==> config.mk <==
export PLATFORM = ihp-sg13g2
export DESIGN_NAME = mem_arbiter
export DESIGN_NICKNAME = d
export VERILOG_FILES = /design/src/rtl/mem_arbiter.sv
export SDC_FILE = /design/constraint.sdc
export NUM_CORES = 1
export LEC_CHECK = 0
export ABC_AREA = 1
export ABC_CLOCK_PERIOD_IN_PS = 1000
export BUFFER_PORTS_ARGS = -buffer_cell sg13g2_buf_2
export CORE_UTILIZATION = 41
export DETAILED_ROUTE_END_ITERATION = 16
export PLACE_DENSITY = 0.79
export RECOVER_POWER = 100
export SKIP_LAST_GASP = 1
export SLEW_MARGIN = 20
export SYNTH_ARGS = -nofsm -noshare
export SYNTH_HDL_FRONTEND = slang
export SYNTH_SLANG_ARGS = --single-unit
==> constraint.sdc <==
create_clock -name clk -period 1 [get_ports clk]
set_input_delay 0.1 -clock clk [delete_from_list [all_inputs] [get_ports clk]]
set_output_delay 0.1 -clock clk [all_outputs]
set_load 0.02 [all_outputs]
==> src/rtl/mem_arbiter.sv <==
// rtl/mem_arbiter.sv - two-port to one-port memory arbiter, port b priority.
// Define MEM_ARBITER_RR_EN to alternate grants on simultaneous requests.
module mem_arbiter #(
   parameter int WIDTH = 16,
   parameter int MASKW = 2
) (
   input  logic             clk,
   input  logic             reset,
   input  logic             mem_read_a,
   input  logic             mem_write_a,
   input  logic [15:0]      mem_address_a,
   input  logic [WIDTH-1:0] mem_wdata_a,
   input  logic [MASKW-1:0] mem_wmask_a,
   output logic             mem_resp_a,
   output logic [WIDTH-1:0] mem_rdata_a,
   input  logic             mem_read_b,
   input  logic             mem_write_b,
   input  logic [15:0]      mem_address_b,
   input  logic [WIDTH-1:0] mem_wdata_b,
   input  logic [MASKW-1:0] mem_wmask_b,
   output logic             mem_resp_b,
   output logic [WIDTH-1:0] mem_rdata_b,
   output logic             pmem_read,
   output logic             pmem_write,
   output logic [15:0]      pmem_address,
   output logic [WIDTH-1:0] pmem_wdata,
   output logic [MASKW-1:0] pmem_wmask,
   input  logic             pmem_resp,
   input  logic [WIDTH-1:0] pmem_rdata
);

   typedef enum logic [1:0] {IDLE, SERVE_A, SERVE_B} state_t;

   state_t           state;
   state_t           state_next;
   logic             pend_a;
   logic             pend_b;
   logic             grant_b;
   logic             req_read;
   logic             req_write;
   logic [15:0]      req_address;
   logic [WIDTH-1:0] req_wdata;
   logic [MASKW-1:0] req_wmask;

   assign pend_a = mem_read_a | mem_write_a;
   assign pend_b = mem_read_b | mem_write_b;

`ifdef MEM_ARBITER_RR_EN
   // last_grant = 1 means port b won the previous arbitration
   logic last_grant;

   assign grant_b = pend_b & (~pend_a | ~last_grant);

   always_ff @(posedge clk or posedge reset) begin
      if (reset)
         last_grant <= 1'b1;
      else if (state == IDLE && (pend_a || pend_b))
         last_grant <= grant_b;
   end
`else
   assign grant_b = pend_b;
`endif

   always_ff @(posedge clk or posedge reset) begin
      if (reset)
         state <= IDLE;
      else
         state <= state_next;
   end

   always_comb begin
      state_next = state;
      case (state)
         IDLE: begin
            if (grant_b)
               state_next = SERVE_B;
            else if (pend_a)
               state_next = SERVE_A;
         end
         SERVE_A, SERVE_B: begin
            if (pmem_resp)
               state_next = IDLE;
         end
         default: state_next = IDLE;
      endcase
   end

   // A combined read+write request is captured as a write only
   always_ff @(posedge clk or posedge reset) begin
      if (reset) begin
         req_read    <= 1'b0;
         req_write   <= 1'b0;
         req_address <= '0;
         req_wdata   <= '0;
         req_wmask   <= '0;
      end else if (state_next == SERVE_B && state == IDLE) begin
         req_read    <= mem_read_b & ~mem_write_b;
         req_write   <= mem_write_b;
         req_address <= mem_address_b;
         req_wdata   <= mem_wdata_b;
         req_wmask   <= mem_wmask_b;
      end else if (state_next == SERVE_A && state == IDLE) begin
         req_read    <= mem_read_a & ~mem_write_a;
         req_write   <= mem_write_a;
         req_address <= mem_address_a;
         req_wdata   <= mem_wdata_a;
         req_wmask   <= mem_wmask_a;
      end else if (state != IDLE && pmem_resp) begin
         req_read    <= 1'b0;
         req_write   <= 1'b0;
      end
   end

   assign pmem_read    = req_read;
   assign pmem_write   = req_write;
   assign pmem_address = req_address;
   assign pmem_wdata   = req_wdata;
   assign pmem_wmask   = req_wmask;

   assign mem_resp_a  = (state == SERVE_A) & pmem_resp;
   assign mem_resp_b  = (state == SERVE_B) & pmem_resp;
   assign mem_rdata_a = pmem_rdata;
   assign mem_rdata_b = pmem_rdata;

endmodule
# After elaboration in Yosys (flattened, before gate mapping)
# Cells that the tools add are included.
[totals] ff_bits=38 in_bits=91 out_inout_bits=70 wordCells=41
[op_classes] n_eq_ne=4 mux=15 bitwise_logic=8 n_reduce_logical=8
[ops] operator="2-to-1 mux 16 bit" n=4
[ops] operator="2-to-1 mux 2 bit" n=5
[ops] operator="2-to-1 mux 1 bit" n=5
[ops] operator="AND 1 bit" n=4
[ops] operator="equality test 2 x 1 -> 1 bit, second input constant" n=2
[ops] operator="equality test 2 bit, second input constant" n=2
[ops] operator="one-hot mux 2 bit (2 select lines)" n=1
[ops] operator="nonzero test 2 bit" n=2
[ops] operator="logical AND 1 bit" n=3
[ops] operator="nonzero test 3 bit" n=1
[ops] operator="zero test 2 bit" n=1
[ops] operator="inverter 1 bit" n=2
[ops] operator="OR 1 bit" n=2
[ops] operator="OR reduction 2 bit" n=1

# Longest topological paths before layout
# Gate-level depths: netlist (run 1).
[depth] depth_word=8 mapped_depth=8 mapped_depth_nobuf=7

# Least setup slack after synthesis (run 1)
# Ideal clock, no wire load.
[synth_path] kind="reg2reg" start="register state[1]" end="register req_address[10] (netlist: pmem_address[10])" setup_time_ns=0.119 arrival_time_ns=0.744 required_ns=0.881 slack_ns=0.137 stages_incl_launch_ff=8 n_path_buf=2 period_less_slack_ns=0.863 path_cell_list="dfrbpq_1 nor2_2 buf_4 buf_4 nand3_1 nand2_1 nand2_1 nand2_1"
[synth_between] elab_chain_cells=6 elab_cells_between_ends=14 cone_classes="eq/ne: 4; mux: 5; reduce/logical: 5"
[synth_rtl] element="from (decl)" line="34" rtl="state_t state;"
[synth_rtl] element="from (signal assigned)" line="68" rtl="state <= state_next;"
[synth_rtl] element="equality test 2 x 1 -> 1 bit (tied with other cells)" line="73" rtl="case (state)"
[synth_rtl] element="OR reduction 2 bit / 2-to-1 mux 2 bit (equally long branches)" line="73, 75"
[synth_rtl] element="one-hot mux 2 bit (2 select lines)" line="73"
[synth_rtl] element="equality test 2 bit / equality test 2 x 1 -> 1 bit (equally long branches)" line="96, 102"
[synth_rtl] element="logical AND 1 bit (on tied branches)" line="96, 102"
[synth_rtl] element="2-to-1 mux 16 bit / nonzero test 2 bit (equally long branches)"
[synth_rtl] element="to (signal assigned)" line="99" rtl="req_address <= mem_address_b;"
[synth_rtl] element="to (signal assigned)" line="105" rtl="req_address <= mem_address_a;"
[synth_rtl] element="to (decl)" line="41" rtl="logic [15:0] req_address;"
# Parallel ways exist; a longest one is shown, timed or not.
# A chain may end at the register's enable or synchronous reset.

# Worst setup path in the final report (run 1)
[layout_path] start="register state[0]" end="register req_wdata[11] (netlist: pmem_wdata[11])"
[layout_between] elab_chain_cells=6 elab_cells_between_ends=14 cone_classes="eq/ne: 4; mux: 5; reduce/logical: 5"
[layout_rtl] element="equality test 2 x 1 -> 1 bit (tied with other cells)" line="73"
[layout_rtl] element="OR reduction 2 bit / 2-to-1 mux 2 bit (equally long branches)" line="73, 75"
[layout_rtl] element="one-hot mux 2 bit (2 select lines)" line="73"
[layout_rtl] element="equality test 2 bit / equality test 2 x 1 -> 1 bit (equally long branches)" line="96, 102"
[layout_rtl] element="logical AND 1 bit (on tied branches)" line="96, 102"
[layout_rtl] element="2-to-1 mux 16 bit / nonzero test 2 bit (equally long branches)"
[layout_rtl] element="to (signal assigned)" line="100" rtl="req_wdata <= mem_wdata_b;"
[layout_rtl] element="to (signal assigned)" line="106" rtl="req_wdata <= mem_wdata_a;"
[layout_rtl] element="to (decl)" line="42" rtl="logic [WIDTH-1:0] req_wdata;"
# Parallel ways exist; a longest one is shown, timed or not.

==> flow_metrics.tcl, run 1 <==
set metrics [dict create \
    cts_max_path_buffers 2 \
    cap_violations 0 \
    reg2reg_from "state[0]" \
    hold_path.startpoint "mem_address_a[3]" \
    grt_overflow 0 \
    gp_congestion 0.542 \
    tritoncts "built" \
    grt_antenna_before_repair 0 \
    fin_tns_setup_ns 0 \
    startpoint_type "flop" \
    maxSlewHeadroom_pct 92.0 \
    n_tap_cell 0 \
    wl_per_cell_um 21.8 \
    synthCells 326 \
    status "completed" \
    yosysUniqueCellTypes 17 \
    synth_warnings 1 \
    antenna_left 0 \
    io_pins 161 \
    vias 2320 \
    syn_area_mm2 0.00415 \
    yosysMostFrequentCell "nand2_1" \
    core_area_mm2 0.00986 \
    min_period_ns 0.938 \
    synth.area.top_cells "dfrbpq_1 (45%), nand2_1 (24%), nand3_1 (16%)" \
    crit_path_end_kind "flop" \
    fin_crit_sh_pct 93.8 \
    n_antenna_cell 0 \
    critical_path.max_fanout 8 \
    power_density_mw_per_mm2 1270 \
    area_growth_pct 32.8 \
    path_class "reg -> reg" \
    leakage_uw 0.300 \
    syn-mean-instance-area_um2 12.7 \
    place_inst 438 \
    rows 26 \
    final_util_pct 55.9 \
    cts_sinks 38 \
    hpwl_um 8290 \
    route.detailed.drc 0 \
    grt_usage_pct 7.31 \
    dr.pass1.iters 4 \
    initial_core_util_pct 42.1 \
    grt_max_degree 9 \
    skew_ns 0.00374 \
    num-nets-final 548 \
    drv_fanout 0 \
    insertion_delay_ns 0.22 \
    drt_iter0_markers 87 \
    final_layout_size_suffix_gt1_share_pct 26.3 \
    rsz0062_at_grt "yes" \
    slew_viol_final 0 \
    routed_wl_um 9980 \
    portBuffers 112 \
    hold_path.class "in -> reg" \
    ir_worst_vdd_v 0.0127 \
    cts.reportedPaths.clkPinSlew_ns 0.04 \
    setup_viol 0 \
    yosysSeqAreaShare_pct 44.8 \
    cts-htree-levels 3 \
    required_ns 1.11 \
    ys_top_cells_by_count "nand2_1 (138), nand3_1 (72), buf_1 (43)" \
    synth_top_area_cell "dfrbpq_1" \
    dieArea_mm2 0.0184 \
    cp-startpoint "state[0]" \
    grt_pass1_vias 2417 \
    grt_pass1_wl_um 14800 \
    cp.arrival_ns 1.05 \
    synth_fp_nets 417 \
    via_per_inst 5.08 \
    synth_ff_type "dfrbpq_1" \
    ys_seq_elements 38 \
    cts_buffers 9 \
    fp.dieH_um 136 \
    synth.top_cell.area_share_pct 44.8 \
    tightest_slew_ns 0.200 \
    stdcell_count 457 \
    cts_root_buf "buf_4" \
    finalHoldViolations 0 \
    postCtsHoldBufs 0 \
    clock.fmax_mhz 1070 \
    die_x_um 136 \
]
==> report_power, final <==
| group | total (uW) | switching (uW) | internal, uW |
|---|---|---|---|
| logic | 3160 | 1770 | 1390 |
| clock network | 663 | 328 | 335 |
| registers | 3190 | 198 | 2990 |
==> per-layer routing <==
metal	global-route usage [%]	up-vias	wire (um)
Metal1	-	1309	-
Metal5	0	-	0
Metal3	12.0	54	4460
Metal2	17.8	957	5320
Metal4	0.102	0	202
==> critical path, cell delays in order (launching register included) <==
cell      delay (ns)
dfrbpq_2        0.19
nor2_2          0.15
nand2_2         0.11
buf_8           0.11
buf_4           0.09
nand2_1         0.04
nand2_1         0.05
nand2_1         0.04
nand2_1         0.04
==> cells by family (layout without fill, tap and decap cells) <==
| family | count (synthesis) | in the layout | synth area share [%] |
|---|---|---|---|
| simple gates | 224 | 224 | 43.0 |
| buf+inv | 62 | 193 | 11.6 |
| flops | 38 | 38 | 44.8 |
| compound gates | 2 | 2 | 0.568 |
==> repair_timing <==
action | CTS | global route
setup buffers | 0 | 8
setup endpoints to repair | 8 | 32
gates resized for setup | 1 | 26
pin swaps | 0 | 2
==> final timing paths <==
check                                        end  slack (ns)  cells past startpoint
worst max-delay path              pmem_wdata[11]        0.06                      8
worst min-delay path             pmem_address[3]        0.09                      3
worst max register to register    pmem_wdata[11]        0.06                      8
worst min register to register        pmem_write        0.29                      2
max in group asynchronous         pmem_wdata[12]        0.43                      4
min in group asynchronous       pmem_address[10]        0.27                      3
==> layout by cell type, fill, tap and decap left out <==
| cell type | n |
|---|---|
| nand2_2 | 5 |
| nand4_1 | 2 |
| buf_4 | 14 |
| dfrbpq_2 | 2 |
| a21oi_2 | 1 |
| nor2_2 | 2 |
| dfrbpq_1 | 36 |
| o21ai_1 | 1 |
| nor2b_1 | 2 |
| nor2_1 | 4 |
| inv_2 | 2 |
| buf_2 | 82 |
| nor3_1 | 2 |
| buf_8 | 12 |
| nand2_1 | 135 |
| buf_1 | 73 |
| inv_1 | 10 |
| nand3_1 | 72 |
==> area by class of cell <==
type / instances / area, um2
clock buffers: 9 / 131
flip-flops and latches: 38 / 1870
inverters: 10 / 58.1
clock inverters: 2 / 10.9
repair buffers: 172 / 1630
multi-input cells: 226 / 1820
fillers: 597 / 4350
==> state kept, by name (all words and copies together) (netlist names) <==
name          cells
pmem_address     16
pmem_read         1
pmem_wdata       16
pmem_wmask        2
pmem_write        1
state             2
==> stage by stage <==
step | hold slack (ns) | total power [uW] | setup WS, ns | instance area (um2)
after global placement | 0.200 | 6100 | 0.0261 | 5240
after CTS | 0.0736 | 6860 | 0.0182 | 5380
after global routing | 0.0642 | 7500 | -0.0286 | 5510
after detailed placement | 0.200 | 6180 | 0.00319 | 5240
after floorplan | 0.231 | 4970 | 0.0313 | 4150
final | 0.0862 | 7010 | 0.0622 | 5510
Note: power is estimated with default switching activity, not from simulation.
==> run 2, diff against run 1 <==
==> constraint.sdc (replaced) <==
create_clock -name clk -period 1 [get_ports clk]
set_input_delay 0.2 -clock clk [delete_from_list [all_inputs] [get_ports clk]]
set_output_delay 0.2 -clock clk [all_outputs]
set_load 0.02 [all_outputs]
==> run 2 against run 1 <==
Sequential power is essentially flat. Critical path depth grew 1. Clock-buffer cell count unchanged. Sequential share of layout area is 0.91 points lower. First-iteration DRC count increased by 100%. Largest cell class is now multi-input gates. Highest routed layer unchanged.
==> flow_metrics.tcl, run 2 (same netlist as run 1, synthesis figures left out) <==
set metrics [dict create \
    cp-startpoint "state[1]" \
    final_layout_size_suffix_gt1_share_pct 34.6 \
    p_comb_share_pct 47.0 \
    power.share.switching_pct 33.4 \
    cts_max_path_buffers 2 \
    reg2reg_from "state[1]" \
    hpwl_um 8410 \
    cts.reportedPaths.clkPinSlew_ns 0.04 \
    power_uw 7320 \
    ir_worst_vdd_v 0.0216 \
    finalHoldViolations 0 \
    area_growth_pct 36.5 \
    pwr-share-seq_pct 43.7 \
    required_ns 1.12 \
    grt_pass1_vias 2431 \
    grt_usage_pct 7.52 \
    setup_viol 0 \
    path_class "reg -> reg" \
    cap_violations 0 \
    p_clk_share_pct 9.2 \
    route.detailed.drc 0 \
    timing.final.ws_setup_ns 0.0225 \
    min_period_ns 0.977 \
    drt_iter0_markers 177 \
    fp.dieH_um 136 \
    pre_cts_ws_ns -0.185 \
    skew_ns 0.00283 \
    slew_viol_final 0 \
    n_antenna_cell 0 \
    rows 26 \
    die_x_um 136 \
    hold_path.class "in -> reg" \
    insertion_delay_ns 0.23 \
    tritoncts "built" \
    final_common_cell "nand2_1" \
    startpoint_type "flop" \
    dieArea_mm2 0.0184 \
    cts_root_buf "buf_4" \
    grt_overflow 0 \
    vias 2313 \
    portBuffers 112 \
    io_pins 161 \
    rsz0062_at_grt "yes" \
    maxSlewHeadroom_pct 90.5 \
    cts_buffers 9 \
    cp.arrival_ns 1.09 \
    n_tap_cell 0 \
    grt_pass1_wl_um 15200 \
    status "completed" \
    clock.fmax_mhz 1020 \
    cts_sinks 38 \
    cts-htree-levels 3 \
    core_area_mm2 0.00986 \
    routed_wl_um 10300 \
    grt_max_degree 9 \
    antenna_left 0 \
    hold_path.startpoint "mem_address_b[4]" \
    postCtsHoldBufs 0 \
    num-nets-final 542 \
    fin_crit_sh_pct 97.7 \
    initial_core_util_pct 42.1 \
    power_density_mw_per_mm2 1290 \
    via_per_inst 5.13 \
    drv_fanout 0 \
    final_cell_mix "nand2_1 (107), buf_2 (85), nand3_1 (72)" \
    critical_path.max_fanout 8 \
    p_int_uw 4870 \
    wl_per_cell_um 22.9 \
    tightest_slew_ns 0.239 \
    switching_power_uw 2440 \
    crit_path_end_kind "flop" \
    leakage_uw 0.295 \
    dr.pass1.iters 4 \
    grt_antenna_before_repair 0 \
    gp_congestion 0.576 \
]
==> run 2: critical path: stages (launching register included) <==
cell      delay [ns]
dfrbpq_2        0.19
nor2_2          0.13
nand2_2         0.11
buf_8           0.11
buf_16          0.08
buf_16          0.07
nand2_2         0.03
nand2_2         0.05
nand2_2         0.04
nand2_2         0.04
==> run 2: layer usage <==
layer	routed length [um]	track usage [%]
Metal5	0	0
Metal4	97	0.153
Metal3	4570	12.1
Metal2	5650	18.6
==> run 2: area by class of cell <==
| type | instances | area [um2] |
|---|---|---|
| clock inverters | 2 | 10.9 |
| repair buffers | 166 | 1670 |
| flip-flops and latches | 38 | 1870 |
| inverters | 10 | 58.1 |
| fillers | 583 | 4190 |
| multi-input cells | 226 | 1940 |
| clock buffers | 9 | 131 |
==> run 2: repair_timing <==
| action | CTS | global route |
|---|---|---|
| pin swaps | 2 | 3 |
| setup buffers | 1 | 11 |
| resized for setup | 5 | 64 |
| setup endpoints to repair | 27 | 34 |
==> run 2: path summary, 6_finish.rpt <==
kind	end	slack [ns]	depth (start not counted)
setup reg to reg	pmem_wdata[5]	0.02	9
min in group asynchronous	pmem_wdata[5]	0.40	3
max in group asynchronous	pmem_wdata[11]	0.42	3
hold / removal	pmem_address[4]	0.17	3
setup / recovery	pmem_wdata[5]	0.02	9
hold reg to reg	pmem_write	0.29	2
==> run 2: per-stage QoR <==
step | TNS (ns) | instances | util, % | cell area (um2) | hold WS, ns
after floorplan | 0 | 326 | - | 4150 | 0.308
after global placement | -0.0850 | 430 | 52.7 | 5200 | 0.277
after detailed placement | -1.27 | 431 | 52.8 | 5200 | 0.289
after CTS | -0.0181 | 443 | 54.4 | 5360 | 0.159
after global routing | -0.202 | 451 | 57.5 | 5670 | 0.166
final | 0 | 451 | 57.5 | 5670 | 0.169
==> run 2: power by group through the flow <==
| stage | Clock, uW | Sequential, uW | Combinational (uW) |
|---|---|---|---|
| 3_5_place_dp | 0 | 3230 | 2990 |
| 4_1_cts | 692 | 3210 | 3020 |
| 6_report | 674 | 3200 | 3440 |
| 3_3_place_gp | 0 | 3210 | 2910 |
| 5_1_grt | 753 | 3250 | 3780 |
| 2_1_floorplan | 0 | 3530 | 1440 |
==> run 3, diff against run 2 <==
--- a/config.mk
+++ b/config.mk
@@ -10,6 +10,7 @@
 export BUFFER_PORTS_ARGS = -buffer_cell sg13g2_buf_2
 export CORE_UTILIZATION = 41
 export DETAILED_ROUTE_END_ITERATION = 16
+export GPL_TIMING_DRIVEN = 0
 export PLACE_DENSITY = 0.79
 export RECOVER_POWER = 100
 export SKIP_LAST_GASP = 1
==> run 3 against run 2 <==
The flow now finishes with violations (negative setup slack). Largest power group unchanged. Combinational power rose by 25%. First-iteration DRC count fell by 19%. Final cell count rose by 16%. Clock skew rose by 0.0027 ns. Highest routed layer unchanged.
==> flow_metrics.tcl, run 3 (same netlist as run 1, synthesis figures left out) <==
set metrics [dict create \
    status "finished with violations" \
    violations "negative setup slack" \
    final_util_pct 65.5 \
    cp-startpoint "state[1]" \
    n_tap_cell 0 \
    initial_core_util_pct 42.1 \
    wl_metal2_um 6930 \
    startpoint_type "flop" \
    min_period_ns 1.05 \
    maxSlewHeadroom_pct 90.4 \
    die_x_um 136 \
    routed-wl-metal3_um 5700 \
    core_area_mm2 0.00986 \
    rows 26 \
    final_cell_mix "buf_1 (125), nand2_1 (95), buf_2 (87)" \
    wl_per_cell_um 24.4 \
    area_growth_pct 55.6 \
    fp.dieH_um 136 \
    dieArea_mm2 0.0184 \
    timing.final.ws_setup_ns -0.0523 \
    cap_violations 0 \
    clock.fmax_mhz 950 \
    fill_cells 574 \
    grt_pass1_vias 2833 \
    cts-htree-levels 3 \
    num-nets-final 615 \
    cts_buffers 9 \
    path_class "reg -> reg" \
    n_antenna_cell 0 \
    critical_path.max_fanout 8 \
    gp_congestion 0.612 \
    cts_sinks 38 \
    grt_max_degree 9 \
    hpwl_um 10400 \
    drt_iter0_markers 144 \
    rsz0062_at_grt "yes" \
    portBuffers 144 \
    hold_path.class "in -> reg" \
    path_buf_inv 4 \
    hold_path.startpoint "mem_address_b[4]" \
    antenna_left 0 \
    dr.pass1.iters 4 \
    leakage_uw 0.254 \
    setup_viol 20 \
    drv_fanout 0 \
    crit_path_max_incr_delay_ns 0.20 \
    grt_usage_pct 9.20 \
    final_layout_size_suffix_gt1_share_pct 33.8 \
    final_common_cell "buf_1" \
    slowest_stage "dfrbpq_2" \
    path_delay_family "buffers and inverters" \
    io_pins 161 \
    required_ns 1.11 \
    grt_antenna_before_repair 0 \
    routed_wl_um 12800 \
    route.detailed.drc 0 \
    crit_path_end_kind "flop" \
    power_density_mw_per_mm2 1260 \
    cts_root_buf "buf_4" \
    crit_chain "nor2_2 -> buf_2 -> nand2_2 -> buf_8 -> buf_1 -> buf_2 -> nand3_1 -> nand2_2" \
    route.metal4.wl_um 150 \
    slew_viol_final 0 \
    grt_pass1_wl_um 18800 \
    insertion_delay_ns 0.22 \
    power_uw 8160 \
    ir_worst_vdd_v 0.0162 \
    reg2reg_from "state[1]" \
    cts.reportedPaths.clkPinSlew_ns 0.04 \
    fin_crit_sh_pct 105 \
    via_per_inst 5.00 \
    skew_ns 0.00549 \
    tightest_slew_ns 0.241 \
    finalHoldViolations 0 \
    cp.arrival_ns 1.16 \
    grt_overflow 0 \
    cts_max_path_buffers 2 \
    vias 2622 \
    tritoncts "built" \
]
## run 3: cell count changes in the layout (fill, tap and decap cells not counted), moves of 2 or more
cell     delta
nand2_2    +12
buf_16      +3
buf_4       -5
buf_8       +9
buf_2       +2
nor3_1      +2
nand2_1    -12
nor3_2      -2
buf_1      +64
## run 3: tightest hold or removal path, cell delays in order
cell and delay (ns):
buf_2 0.06, nand2_1 0.04, nand3_1 0.07
## run 3: layer usage
layer	GRT usage, %	share of wire [%]
Metal3	15.2	45
Metal4	0	1.2
Metal2	22.4	54
Metal5	0	0
## run 3: cell type report
type	instances	area, um2	share of cell area [%]
flip-flops and latches	38	1870	28.9
plain buffers	52	570	8.82
repair buffers	187	1850	28.7
clock inverters	2	10.9	0.169
inverters	10	59.9	0.927
clock buffers	9	131	2.02
multi-input cells	226	1970	30.5
## run 3: final timing paths
kind / slack [ns] / to / cells after the start
worst min register to register: 0.29 / pmem_write / 2
min in group asynchronous: 0.30 / pmem_wdata[3] / 3
max in group asynchronous: 0.14 / pmem_wdata[7] / 5
worst max register to register: -0.05 / pmem_wdata[15] / 8
worst max-delay path: -0.05 / pmem_wdata[15] / 8
worst min-delay path: 0.17 / pmem_address[4] / 3
## run 3: metrics by stage
stage	std cells	instance area, um2	hold WS [ns]	setup WS (ns)	TNS (ns)
CTS	519	6190	0.159	-0.0230	-0.459
finish	524	6460	0.171	-0.0523	-0.491
detailed placement	496	5650	0.287	-0.444	-13.95
floorplan	326	4150	0.308	0.137	0
global placement	470	5460	0.277	-0.0983	-2.40
global route	524	6460	0.152	-0.127	-2.43
## run 3: where the power goes
| part | internal [uW] | switching [uW] | total, uW |
|---|---|---|---|
| clock network | 335 | 337 | 673 |
| registers | 2990 | 209 | 3200 |
| logic | 2110 | 2170 | 4290 |
## run 3: timing repair
action                                  CTS  global route
endpoints found under the setup margin   35            36
setup buffers                            12             5
hold buffers                              0             0
pin swaps                                13            10
gates cloned                              0             0
resized for setup                        72            45
